[config.mk]
export PLATFORM = asap7
export DESIGN_NAME = pipe_id_ex_flat
export DESIGN_NICKNAME = d
export VERILOG_FILES = /design/src/rtl/pipe_id_ex_pkg.sv /design/src/rtl/pipe_id_ex_if.sv /design/src/rtl/pipe_id_ex_pipe_reg.sv /design/src/rtl/pipe_id_ex.sv /design/src/flat_wrapper.sv
export SDC_FILE = /design/constraint.sdc
export NUM_CORES = 1
export LEC_CHECK = 0
export ABC_AREA = 0
export BUFFER_PORTS_ARGS = -buffer_cell BUFx2_ASAP7_75t_R
export CAP_MARGIN = 10
export CORE_ASPECT_RATIO = 0.5
export CORE_UTILIZATION = 40
export CORNER = BC
export DETAILED_ROUTE_END_ITERATION = 12
export GPL_ROUTABILITY_DRIVEN = 1
export PLACE_DENSITY = 0.73
export SYNTH_ARGS = -nofsm -noshare
export SYNTH_HDL_FRONTEND = slang
export SYNTH_SLANG_ARGS = --single-unit
[constraint.sdc]
# times in ps, capacitances in fF
create_clock -name clk -period 100 [get_ports clk]
set_input_delay 10 -clock clk [delete_from_list [all_inputs] [get_ports clk]]
set_output_delay 10 -clock clk [all_outputs]
set_load 5 [all_outputs]
[src/rtl/pipe_id_ex_pkg.sv]
// rtl/pipe_id_ex_pkg.sv - shared widths and control bundle for the ID/EX pipeline register
package pipe_id_ex_pkg;

    localparam int XLEN      = 32;
    localparam int ALUOP_W   = 4;
    localparam int REGADDR_W = 5;

    // Control bundle reused by the later pipeline registers (EX/MEM, MEM/WB).
    typedef struct packed {
        logic [ALUOP_W-1:0] aluop;
        logic               alusrc;
        logic               regwrite;
        logic               memtoreg;
        logic               memwrite;
        logic               memread;
    } id_ex_ctrl_t;

    localparam int CTRL_W = $bits(id_ex_ctrl_t);

endpackage

[src/rtl/pipe_id_ex_if.sv]
// rtl/pipe_id_ex_if.sv - ID-side inputs and EX-side outputs of the ID/EX register
interface pipe_id_ex_if
    import pipe_id_ex_pkg::*;
#(
    parameter int WIDTH = XLEN
) ();

    logic [ALUOP_W-1:0]   ALUOP_IN;
    logic                 ALUSRC_IN;
    logic                 REGWRITE_IN;
    logic                 MEMTOREG_IN;
    logic                 MEMWRITE_IN;
    logic                 MEMREAD_IN;
    logic [REGADDR_W-1:0] ARS1_IN;
    logic [REGADDR_W-1:0] ARS2_IN;
    logic [REGADDR_W-1:0] ARD_IN;
    logic [WIDTH-1:0]     RS1_IN;
    logic [WIDTH-1:0]     RS2_IN;
    logic [WIDTH-1:0]     IMMEDIATE_IN;

    logic [ALUOP_W-1:0]   ALUOP_OUT;
    logic                 ALUSRC_OUT;
    logic                 REGWRITE_OUT;
    logic                 MEMTOREG_OUT;
    logic                 MEMWRITE_OUT;
    logic                 MEMREAD_OUT;
    logic [REGADDR_W-1:0] ARS1_OUT;
    logic [REGADDR_W-1:0] ARS2_OUT;
    logic [REGADDR_W-1:0] ARD_OUT;
    logic [WIDTH-1:0]     RS1_OUT;
    logic [WIDTH-1:0]     RS2_OUT;
    logic [WIDTH-1:0]     IMMEDIATE_OUT;

    modport master (
        output ALUOP_IN, ALUSRC_IN, REGWRITE_IN, MEMTOREG_IN, MEMWRITE_IN, MEMREAD_IN,
        output ARS1_IN, ARS2_IN, ARD_IN, RS1_IN, RS2_IN, IMMEDIATE_IN,
        input  ALUOP_OUT, ALUSRC_OUT, REGWRITE_OUT, MEMTOREG_OUT, MEMWRITE_OUT, MEMREAD_OUT,
        input  ARS1_OUT, ARS2_OUT, ARD_OUT, RS1_OUT, RS2_OUT, IMMEDIATE_OUT
    );

    modport slave (
        input  ALUOP_IN, ALUSRC_IN, REGWRITE_IN, MEMTOREG_IN, MEMWRITE_IN, MEMREAD_IN,
        input  ARS1_IN, ARS2_IN, ARD_IN, RS1_IN, RS2_IN, IMMEDIATE_IN,
        output ALUOP_OUT, ALUSRC_OUT, REGWRITE_OUT, MEMTOREG_OUT, MEMWRITE_OUT, MEMREAD_OUT,
        output ARS1_OUT, ARS2_OUT, ARD_OUT, RS1_OUT, RS2_OUT, IMMEDIATE_OUT
    );

endinterface

[src/rtl/pipe_id_ex_pipe_reg.sv]
// rtl/pipe_id_ex_pipe_reg.sv - parameterised D flop with synchronous active-low clear
module pipe_reg #(
    parameter int WIDTH = 32
) (
    input  logic             clk_i,
    input  logic             rstn_i,
    input  logic [WIDTH-1:0] d_i,
    output logic [WIDTH-1:0] q_o
);

    logic [WIDTH-1:0] data_q;
    logic [WIDTH-1:0] data_d;

    // Clear wins over capture, so a cleared stage becomes a bubble.
    assign data_d = rstn_i ? d_i : '0;

    always_ff @(posedge clk_i) begin
        data_q <= data_d;
    end

    assign q_o = data_q;

endmodule

[src/rtl/pipe_id_ex.sv]
// rtl/pipe_id_ex.sv - ID/EX pipeline register: one-cycle registered copy of the decode outputs
module pipe_id_ex
    import pipe_id_ex_pkg::*;
#(
    parameter int WIDTH = XLEN
) (
    input  logic         clk,
    input  logic         rst,
    pipe_id_ex_if.slave  bus
);

    localparam int BUS_W = CTRL_W + 3 * REGADDR_W + 3 * WIDTH;

    id_ex_ctrl_t          ctrl_d;
    id_ex_ctrl_t          ctrl_q;
    logic [REGADDR_W-1:0] ars1_q;
    logic [REGADDR_W-1:0] ars2_q;
    logic [REGADDR_W-1:0] ard_q;
    logic [WIDTH-1:0]     rs1_q;
    logic [WIDTH-1:0]     rs2_q;
    logic [WIDTH-1:0]     imm_q;
    logic [BUS_W-1:0]     stage_d;
    logic [BUS_W-1:0]     stage_q;

    assign ctrl_d = {bus.ALUOP_IN, bus.ALUSRC_IN, bus.REGWRITE_IN,
                     bus.MEMTOREG_IN, bus.MEMWRITE_IN, bus.MEMREAD_IN};

    // Whole stage is one flat bus so every field shares the same clear and timing.
    assign stage_d = {ctrl_d, bus.ARS1_IN, bus.ARS2_IN, bus.ARD_IN,
                      bus.RS1_IN, bus.RS2_IN, bus.IMMEDIATE_IN};

    pipe_reg #(
        .WIDTH (BUS_W)
    ) u_stage_reg (
        .clk_i  (clk),
        .rstn_i (rst),
        .d_i    (stage_d),
        .q_o    (stage_q)
    );

    assign {ctrl_q, ars1_q, ars2_q, ard_q, rs1_q, rs2_q, imm_q} = stage_q;

    assign bus.ALUOP_OUT     = ctrl_q.aluop;
    assign bus.ALUSRC_OUT    = ctrl_q.alusrc;
    assign bus.REGWRITE_OUT  = ctrl_q.regwrite;
    assign bus.MEMTOREG_OUT  = ctrl_q.memtoreg;
    assign bus.MEMWRITE_OUT  = ctrl_q.memwrite;
    assign bus.MEMREAD_OUT   = ctrl_q.memread;
    assign bus.ARS1_OUT      = ars1_q;
    assign bus.ARS2_OUT      = ars2_q;
    assign bus.ARD_OUT       = ard_q;
    assign bus.RS1_OUT       = rs1_q;
    assign bus.RS2_OUT       = rs2_q;
    assign bus.IMMEDIATE_OUT = imm_q;

endmodule

[src/flat_wrapper.sv]
// flat-port wrapper written by rule: the top's interface ports become plain ports
module pipe_id_ex_flat import pipe_id_ex_pkg::*;
#(
    parameter int WIDTH = XLEN
)
  (clk, rst, bus_ALUOP_IN, bus_ALUSRC_IN, bus_REGWRITE_IN, bus_MEMTOREG_IN, bus_MEMWRITE_IN, bus_MEMREAD_IN, bus_ARS1_IN, bus_ARS2_IN, bus_ARD_IN, bus_RS1_IN, bus_RS2_IN, bus_IMMEDIATE_IN, bus_ALUOP_OUT, bus_ALUSRC_OUT, bus_REGWRITE_OUT, bus_MEMTOREG_OUT, bus_MEMWRITE_OUT, bus_MEMREAD_OUT, bus_ARS1_OUT, bus_ARS2_OUT, bus_ARD_OUT, bus_RS1_OUT, bus_RS2_OUT, bus_IMMEDIATE_OUT);
  pipe_id_ex_if #(.WIDTH(WIDTH)) bus_i ();
  input  logic clk;
  input  logic rst;
  input wire logic [$bits(bus_i.ALUOP_IN)-1:0] bus_ALUOP_IN;
  input wire logic [$bits(bus_i.ALUSRC_IN)-1:0] bus_ALUSRC_IN;
  input wire logic [$bits(bus_i.REGWRITE_IN)-1:0] bus_REGWRITE_IN;
  input wire logic [$bits(bus_i.MEMTOREG_IN)-1:0] bus_MEMTOREG_IN;
  input wire logic [$bits(bus_i.MEMWRITE_IN)-1:0] bus_MEMWRITE_IN;
  input wire logic [$bits(bus_i.MEMREAD_IN)-1:0] bus_MEMREAD_IN;
  input wire logic [$bits(bus_i.ARS1_IN)-1:0] bus_ARS1_IN;
  input wire logic [$bits(bus_i.ARS2_IN)-1:0] bus_ARS2_IN;
  input wire logic [$bits(bus_i.ARD_IN)-1:0] bus_ARD_IN;
  input wire logic [$bits(bus_i.RS1_IN)-1:0] bus_RS1_IN;
  input wire logic [$bits(bus_i.RS2_IN)-1:0] bus_RS2_IN;
  input wire logic [$bits(bus_i.IMMEDIATE_IN)-1:0] bus_IMMEDIATE_IN;
  output wire logic [$bits(bus_i.ALUOP_OUT)-1:0] bus_ALUOP_OUT;
  output wire logic [$bits(bus_i.ALUSRC_OUT)-1:0] bus_ALUSRC_OUT;
  output wire logic [$bits(bus_i.REGWRITE_OUT)-1:0] bus_REGWRITE_OUT;
  output wire logic [$bits(bus_i.MEMTOREG_OUT)-1:0] bus_MEMTOREG_OUT;
  output wire logic [$bits(bus_i.MEMWRITE_OUT)-1:0] bus_MEMWRITE_OUT;
  output wire logic [$bits(bus_i.MEMREAD_OUT)-1:0] bus_MEMREAD_OUT;
  output wire logic [$bits(bus_i.ARS1_OUT)-1:0] bus_ARS1_OUT;
  output wire logic [$bits(bus_i.ARS2_OUT)-1:0] bus_ARS2_OUT;
  output wire logic [$bits(bus_i.ARD_OUT)-1:0] bus_ARD_OUT;
  output wire logic [$bits(bus_i.RS1_OUT)-1:0] bus_RS1_OUT;
  output wire logic [$bits(bus_i.RS2_OUT)-1:0] bus_RS2_OUT;
  output wire logic [$bits(bus_i.IMMEDIATE_OUT)-1:0] bus_IMMEDIATE_OUT;
  assign bus_i.ALUOP_IN = bus_ALUOP_IN;
  assign bus_i.ALUSRC_IN = bus_ALUSRC_IN;
  assign bus_i.REGWRITE_IN = bus_REGWRITE_IN;
  assign bus_i.MEMTOREG_IN = bus_MEMTOREG_IN;
  assign bus_i.MEMWRITE_IN = bus_MEMWRITE_IN;
  assign bus_i.MEMREAD_IN = bus_MEMREAD_IN;
  assign bus_i.ARS1_IN = bus_ARS1_IN;
  assign bus_i.ARS2_IN = bus_ARS2_IN;
  assign bus_i.ARD_IN = bus_ARD_IN;
  assign bus_i.RS1_IN = bus_RS1_IN;
  assign bus_i.RS2_IN = bus_RS2_IN;
  assign bus_i.IMMEDIATE_IN = bus_IMMEDIATE_IN;
  assign bus_ALUOP_OUT = bus_i.ALUOP_OUT;
  assign bus_ALUSRC_OUT = bus_i.ALUSRC_OUT;
  assign bus_REGWRITE_OUT = bus_i.REGWRITE_OUT;
  assign bus_MEMTOREG_OUT = bus_i.MEMTOREG_OUT;
  assign bus_MEMWRITE_OUT = bus_i.MEMWRITE_OUT;
  assign bus_MEMREAD_OUT = bus_i.MEMREAD_OUT;
  assign bus_ARS1_OUT = bus_i.ARS1_OUT;
  assign bus_ARS2_OUT = bus_i.ARS2_OUT;
  assign bus_ARD_OUT = bus_i.ARD_OUT;
  assign bus_RS1_OUT = bus_i.RS1_OUT;
  assign bus_RS2_OUT = bus_i.RS2_OUT;
  assign bus_IMMEDIATE_OUT = bus_i.IMMEDIATE_OUT;
  pipe_id_ex #(.WIDTH(WIDTH)) u_core (.clk(clk), .rst(rst), .bus(bus_i));
endmodule
==> impl_metrics.yaml, run 1 <==
sta:
  rsz0062_at_grt: "true"
  worst_pin_slew_ps: 93.44
  period_needed_ps: 133.9
  maxSlewHeadroom: 0.7080
  finalSetupViolations: 120
  max_freq_mhz: 7467
  period_share: 1.339
  drv_slew: 0
  whs_ps: -38.22
  hold_viol: 103
  timing.final.ws_setup_ps: -33.93
critical_path:
  critPathTopFamily: "flip-flops"
  cp.arrival_ps: 124
  cp.required_ps: 90
  cpPeakStageDelay_ps: 38
  slowest_stage: "DFFHQNx1"
  path_cells: "INVx1 -> BUFx3"
  criticalPathCategory: "register to output port"
  critical_path_buf_inv_count: 2
  critical_path.max_fanout: 1
  worst_setup_path_end_kind: "output port"
  critPathLaunchType: "register"
drt:
  drt-total-wl_um: 1597
  num_vias: 5005
  route.detailed.drc: 0
  drtIter0Drc: 50
  ant_nets: 0
  wl_m2_um: 413
  wl_per_cell_um: 1.578
  vias_per_cell: 4.946
  wl_m3_um: 887
  drtPass1Iterations: 3
  m4_length_um: 108
clock_tree:
  numCtsBuffers: 17
  postCtsSetupBuffers: 0
  htreeDepth: 4
  cts_tree: "built"
  clock-root-buffer: "BUFx4"
  clock-sinks: 120
  path_clk_slew_ps: 11
  cts_buffer_depth: 2
final_layout:
  drive_above_1_share: 0.7479
  final_net_count: 1061
  layout-area-overhead-vs-synth_pct: 88.55
  largest_reg_flops: 120
  final_area_um2: 101.8
  n_fill_cell: 552
  diodes: 0
  fin_util: 0.7683
placement:
  io_buffers: 241
  dpl_worst_slack_ps: -2.554
  gp_congestion: 0.5363
  dpl-instance-area_um2: 72.42
  dp_hpwl_um: 932.3
logic_synthesis:
  syn_area_um2: 54.00
  seq_area_frac_synth: 0.6479
  synth_cell_types: 7
  syn_nets: 495
  yosysWarnings: 1
  yosys_register_bits: 120
  syn_inst: 373
  avgSynthCellArea_um2: 0.1448
floorplan:
  start_util: 0.4075
  die_w_um: 18.43
  die_h_um: 10.22
  die_area_um2: 188.3
  pin_count: 242
  rows: 30
  core_area_um2: 132.5
global_route:
  grt_pass1_wl_um: 2015
  grt.total_usage: 0.08710
  grt_pass1_vias: 4597
  globalRouteOverflowTotal: 0
  grt_max_degree: 66
hold_path:
  hp-class: "input port to register"
pwr:
  powerDensity_nw_per_um2: 47070
  leakage_nw: 66.34
  vdd.ir_drop.worst_v: 0.02127
  power_mw: 4.793
status:
  violations: "hold timing, setup timing"
  status: "complete, but fails checks"
job:
  maxCapViolCount: 0
[routing by layer]
layer  GRT usage  share of wire  up-vias
M5       0.07634           0.12        2
M2        0.1174           0.26     2376
M7             0              0        -
M3        0.1950           0.56      287
M6             0              0        2
M1             -              -     2129
M4       0.04257          0.068      209
[synth_stat cells]
master / n / area (um^2)
BUFx6f: 8 / 1.166
AND2x4: 20 / 2.916
BUFx12f: 3 / 0.7873
BUFx2: 2 / 0.1458
AND2x2: 100 / 8.748
INVx1: 120 / 5.249
DFFHQNx1: 120 / 34.99
[placed cells by master, fill, tap and decap left out]
cell type | synthesis | routed
BUFx10 | 0 | 16
DFFHQNx1 | 120 | 120
INVx3 | 0 | 6
BUFx24 | 0 | 1
BUFx6f | 8 | 4
BUFx4 | 0 | 1
INVx1 | 120 | 120
BUFx2 | 2 | 437
BUFx12 | 0 | 2
BUFx4f | 0 | 3
AND2x4 | 20 | 20
BUFx3 | 0 | 122
AND2x2 | 100 | 100
[path summary, 6_finish.rpt]
path,start,end,slack (ps),cells after the start
worst max-delay path,u_core.u_stage_reg.q_o[107]$_SDFF_PN0_,bus_ARS1_OUT[1],-34,2
worst min-delay path,bus_RS2_IN[28],u_core.u_stage_reg.q_o[60]$_SDFF_PN0_,-38,2
[what timing repair did]
action                                  CTS  global route
hold buffers                            141           171
endpoints found under the hold margin   120           120
resized for setup                       120             0
gates cloned                              0             0
endpoints found under the setup margin  120           120
[power by group]
group	total, mW	internal [mW]	switching (mW)
sequential	1.90	1.87	0.0292
combinational	0.906	0.527	0.380
clock	1.98	1.23	0.757
[logic make-up (layout without fill, tap and decap cells)]
| family | Yosys count | in the layout | share of synthesized area |
|---|---|---|---|
| AND/OR/NAND/NOR | 120 | 120 | 0.2160 |
| flip-flops | 120 | 120 | 0.6479 |
| buffers and inverters | 133 | 712 | 0.1361 |
[final cells by class]
class / count / area [um^2] / share of cell area
timing repair buffer: 560 / 43.26 / 0.4248
sequential: 120 / 34.99 / 0.3436
multi-input combinational: 120 / 11.66 / 0.1145
inverter: 120 / 5.249 / 0.05155
clock buffer: 26 / 4.476 / 0.04396
tap: 60 / 1.750 / 0.01718
clock inverter: 6 / 0.4374 / 0.004296
[stage by stage]
stage	instances	TNS, ps
after floorplan	373	0
after global placement	668	-23.97
after detailed placement	668	-23.97
after CTS	841	-3554
after global routing	1012	-4022
final	1012	-3526
Note: power is estimated with default switching activity, not from simulation.
==> run 2, diff against run 1 <==
--- a/config.mk
+++ b/config.mk
@@ -8,11 +8,11 @@
 export ABC_AREA = 0
 export BUFFER_PORTS_ARGS = -buffer_cell BUFx2_ASAP7_75t_R
 export CAP_MARGIN = 10
-export CORE_ASPECT_RATIO = 0.5
 export CORE_UTILIZATION = 40
 export CORNER = BC
 export DETAILED_ROUTE_END_ITERATION = 12
 export GPL_ROUTABILITY_DRIVEN = 1
+export HOLD_SLACK_MARGIN = 10.0
 export PLACE_DENSITY = 0.73
 export SYNTH_ARGS = -nofsm -noshare
 export SYNTH_HDL_FRONTEND = slang
==> run 2 against run 1 <==
  * The run still ends with hold timing, setup timing unresolved
  * Combinational power is 2% higher
  * Final area is 1.5% higher
  * Clock power is essentially flat
  * Critical path type unchanged
==> impl_metrics.yaml, run 2 (synthesis results as in run 1) <==
sta:
  rsz0062_at_grt: "true"
  hold_viol: 109
  finalSetupViolations: 120
  period_share: 1.374
  max_freq_mhz: 7279
  whs_ps: -37.96
  setup_tns_ps: -3632
  timing.final.ws_setup_ps: -37.39
  maxSlewHeadroom: 0.7695
  period_needed_ps: 137.4
  drv_slew: 0
  worst_pin_slew_ps: 73.77
clock_tree:
  cts_buffer_depth: 2
  htreeDepth: 4
  clock-root-buffer: "BUFx4"
  cts_tree: "built"
  path_clk_slew_ps: 10
  clock-sinks: 120
  numCtsBuffers: 17
drt:
  ant_nets: 0
  drtPass1Iterations: 4
  m4_length_um: 206
  wl_per_cell_um: 1.668
  wl_m3_um: 927
  vias_per_cell: 4.941
  drt-total-wl_um: 1745
  route.detailed.drc: 0
  num_vias: 5168
  wl_m2_um: 471
  drtIter0Drc: 56
pwr:
  leakage_nw: 66.84
  powerDensity_nw_per_um2: 46670
  vdd.ir_drop.worst_v: 0.02193
floorplan:
  core_area_um2: 131.0
  die_area_um2: 185.5
  rows: 42
  die_h_um: 13.62
  pin_count: 242
  start_util: 0.4121
  die_w_um: 13.62
critical_path:
  critPathLaunchType: "register"
  worst_setup_path_end_kind: "output port"
  cp.required_ps: 90
  cp.arrival_ps: 127
  critical_path.max_fanout: 1
  criticalPathCategory: "register to output port"
global_route:
  globalRouteOverflowTotal: 0
  use_m4: 0.06582
  grt_max_degree: 61
  grt.total_usage: 0.09186
  grt_pass1_wl_um: 2074
  grt_util_m2: 0.1367
  grt_pass1_vias: 4679
  grt-busiest-layer: "M3"
  grt_use_m3: 0.1897
hold_path:
  min-delay-start: "bus_IMMEDIATE_IN[30]"
  hp-class: "input port to register"
  hold_depth: 2
  worstHoldEndpoint: "u_core.u_stage_reg.q_o[30]$_SDFF_PN0_"
final_layout:
  diodes: 0
  largest_reg_flops: 120
  final_net_count: 1073
  final_cell_mix: "BUFx2, BUFx3, INVx1, DFFHQNx1, AND2x2"
  final_area_um2: 103.3
  layout-area-overhead-vs-synth_pct: 91.31
  mostFrequentLayoutCell: "BUFx2"
  drive_above_1_share: 0.7505
placement:
  io_buffers: 241
  dp_hpwl_um: 933.4
  gp_congestion: 0.5728
  dpl-instance-area_um2: 73.06
status:
  violations: "hold timing, setup timing"
  status: "complete, but fails checks"
job:
  maxCapViolCount: 0
-- run 2: cell types whose count changed in the layout (fill, tap and decap cells not counted) --
cell    before  now
BUFx12       2    3
BUFx2      437  452
BUFx3      122  123
BUFx4f       3    2
BUFx6f       4    3
INVx3        6    1
-- run 2: worst max-delay path by stage --
stage | from | to | slack [ps] | depth (start not counted)
2_1_floorplan | rst | u_core.u_stage_reg.q_o[100]$_SDFF_PN0_ | 33 | 3
3_3_place_gp | rst | u_core.u_stage_reg.q_o[17]$_SDFF_PN0_ | 4 | 4
3_5_place_dp | rst | u_core.u_stage_reg.q_o[16]$_SDFF_PN0_ | 3 | 4
4_1_cts | u_core.u_stage_reg.q_o[39]$_SDFF_PN0_ | bus_RS2_OUT[7] | -34 | 2
5_1_grt | u_core.u_stage_reg.q_o[67]$_SDFF_PN0_ | bus_RS1_OUT[3] | -42 | 2
6_report | u_core.u_stage_reg.q_o[67]$_SDFF_PN0_ | bus_RS1_OUT[3] | -37 | 2
-- run 2: per-stage QoR --
step	worst slack, ps	power [mW]	hold WS (ps)	utilization	std cells
floorplan	32.51	2.310	11.14	-	373
global placement	4.028	2.529	23.42	0.5575	692
detailed placement	2.990	2.534	23.48	0.5575	692
CTS	-33.92	4.648	-39.48	0.6899	869
global route	-41.61	4.923	-41.47	0.7884	1046
finish	-37.39	4.821	-37.96	0.7884	1046
-- run 2: report_power, final --
group	switching (mW)	internal, mW
sequential	0.0310	1.88
clock	0.707	1.28
combinational	0.390	0.533
total	1.13	3.69
-- run 2: area by class of cell --
type	instances	area [um^2]
Clock buffer	29	4.811
Clock inverter	1	0.07290
Fill cell	446	27.73
Inverter	120	5.249
Multi-Input combinational cell	120	11.66
Sequential cell	120	34.99
Tap cell	84	2.449
Timing Repair Buffer	572	44.08
-- run 2: worst max-delay path, stage by stage (launching register included) --
cell and delay [ps]:
DFFHQNx1 37, INVx1 10, BUFx3 18
-- run 2: layer usage --
metal / share of wire / vias up
M1: - / 2151
M2: 0.27 / 2498
M3: 0.53 / 372
M4: 0.12 / 147
M5: 0.080 / 0
M6: 0 / 0
M7: 0 / -
-- run 2: repair_timing --
item                                    CTS  global route
hold buffers                            147           177
endpoints found under the hold margin   120           120
setup buffers                             0             0
endpoints found under the setup margin  120           120
resized for setup                       120             0
==> run 3, diff against run 2 <==
--- a/config.mk
+++ b/config.mk
@@ -14,6 +14,7 @@
 export GPL_ROUTABILITY_DRIVEN = 1
 export HOLD_SLACK_MARGIN = 10.0
 export PLACE_DENSITY = 0.73
+export SLEW_MARGIN = 20
 export SYNTH_ARGS = -nofsm -noshare
 export SYNTH_HDL_FRONTEND = slang
 export SYNTH_SLANG_ARGS = --single-unit
==> constraint.sdc (replaced) <==
# times in ps, capacitances in fF
create_clock -name clk -period 100 [get_ports clk]
set_input_delay 5 -clock clk [delete_from_list [all_inputs] [get_ports clk]]
set_output_delay 5 -clock clk [all_outputs]
set_load 5 [all_outputs]
==> run 3 against run 2 <==
  * The flow still finishes with violations (hold timing, setup timing)
  * Non-clock buffer count down 1
  * Combinational power is 0.4% lower
  * Core utilization is 0.72 points higher
  * Global-route usage rose by 0.060 points
  * First-iteration DRC count grew 18%
  * Power up 7.0%
  * Maximum frequency is 6.2% higher
  * Count of clock-buffer cells in the layout increased by 1
  * Sequential power about the same
  * Final area increased by 0.92%
==> impl_metrics.yaml, run 3 (synthesis results as in run 1) <==
placement:
  gp_congestion: 0.5739
  dpl-instance-area_um2: 72.97
  placed_cells_incl_taps: 691
  dp_hpwl_um: 930.6
  io_buffers: 241
  dpl_worst_slack_ps: 5.848
sta:
  period_needed_ps: 129.3
  timing.final.ws_setup_ps: -29.31
  setup_tns_ps: -2990
  max_freq_mhz: 7733
  maxSlewHeadroom: 0.8111
  finalSetupViolations: 120
  period_share: 1.293
  drv_slew: 0
  worst_pin_slew_ps: 60.43
  rsz0062_at_grt: "true"
  whs_ps: -42.82
  hold_viol: 120
drt:
  wl_per_cell_um: 1.624
  num_vias: 5122
  drtIter0Drc: 66
  drt-total-wl_um: 1700
  ant_nets: 0
  route.detailed.drc: 0
  vias_per_cell: 4.892
  drtPass1Iterations: 4
critical_path:
  cpPeakStageDelay_ps: 38
  cp.arrival_ps: 124
  slowest_stage: "DFFHQNx1"
  critical_path_buf_inv_count: 2
  criticalPathCategory: "register to output port"
  path_cells: "INVx1 -> BUFx3"
  critPathLaunchType: "register"
  critPathTopFamily: "flip-flops"
  critical_path.max_fanout: 1
  worst_setup_path_end_kind: "output port"
  cp.required_ps: 95
clock_tree:
  cts_tree: "built"
  numCtsBuffers: 17
  cts_buffer_depth: 2
  path_clk_slew_ps: 10
  clock-root-buffer: "BUFx4"
  postCtsSetupBuffers: 0
  htreeDepth: 4
  clock-sinks: 120
global_route:
  globalRouteOverflowTotal: 0
  grt_pass1_wl_um: 2065
  grt_pass1_vias: 4618
  grt_max_degree: 61
  grt.total_usage: 0.09246
hold_path:
  worstHoldEndpoint: "u_core.u_stage_reg.q_o[37]$_SDFF_PN0_"
  hold_depth: 2
  hp-class: "input port to register"
  min-delay-start: "bus_RS2_IN[5]"
status:
  status: "complete, but fails checks"
  violations: "hold timing, setup timing"
final_layout:
  final_net_count: 1072
  layout-area-overhead-vs-synth_pct: 93.06
  final_area_um2: 104.3
  drive_above_1_share: 0.7508
  fin_util: 0.7956
  diodes: 0
  largest_reg_flops: 120
  final_cell_mix: "BUFx2, BUFx3, INVx1, DFFHQNx1, AND2x2"
  layout.cells.non_filler: 1047
  mostFrequentLayoutCell: "BUFx2"
floorplan:
  start_util: 0.4121
  die_w_um: 13.62
  core_area_um2: 131.0
  rows: 42
  die_h_um: 13.62
  pin_count: 242
  die_area_um2: 185.5
pwr:
  seqPwrFrac: 0.369
  comb_power_share: 0.178
  p_int_mw: 4.001
  vdd.ir_drop.worst_v: 0.02116
  p_sw_mw: 1.159
  leakage_nw: 67.87
  power_mw: 5.160
  swShare: 0.2246
  power.clock.fraction: 0.452
  powerDensity_nw_per_um2: 49490
job:
  maxCapViolCount: 0
## run 3: what timing repair did
action,CTS,global route
gates resized for setup,120,0
endpoints found under the hold margin,120,120
hold buffers,147,177
setup endpoints to repair,120,120
## run 3: power by group through the flow
stage                     clock network [mW]  registers [mW]  logic, mW
final                                   2.33            1.91      0.919
after global routing                    2.41            1.91      0.950
after CTS                               2.34            1.90      0.751
after detailed placement                   0            1.95      0.585
after global placement                     0            1.95      0.581
after floorplan                            0            1.95      0.365
## run 3: worst max path at each step
stage | startpoint | end | slack, ps | cells past startpoint
floorplan | rst | u_core.u_stage_reg.q_o[100]$_SDFF_PN0_ | 38 | 3
global placement | rst | u_core.u_stage_reg.q_o[19]$_SDFF_PN0_ | 7 | 4
detailed placement | rst | u_core.u_stage_reg.q_o[21]$_SDFF_PN0_ | 6 | 4
CTS | u_core.u_stage_reg.q_o[114]$_SDFF_PN0_ | bus_REGWRITE_OUT | -28 | 2
global route | u_core.u_stage_reg.q_o[68]$_SDFF_PN0_ | bus_RS1_OUT[4] | -34 | 2
finish | u_core.u_stage_reg.q_o[15]$_SDFF_PN0_ | bus_IMMEDIATE_OUT[15] | -29 | 2
## run 3: area by class of cell
type                    count  area [um^2]
multi-input cells         120        11.66
clock inverters             2       0.1458
clock buffers              30        5.774
fillers                   485        26.78
repair buffers            571        43.99
well taps                  84        2.449
flip-flops and latches    120        34.99
inverters                 120        5.249
## run 3: per-layer routing
layer | global-route usage | share of wire | wire [um] | up-vias
M1 | - | - | - | 2151
M2 | 0.1343 | 0.28 | 472 | 2444
M3 | 0.1944 | 0.52 | 878 | 378
M4 | 0.06713 | 0.12 | 202 | 149
M5 | 0.06079 | 0.086 | 147 | 0
M6 | 0 | 0 | 0 | 0
M7 | 0 | 0 | 0 | -
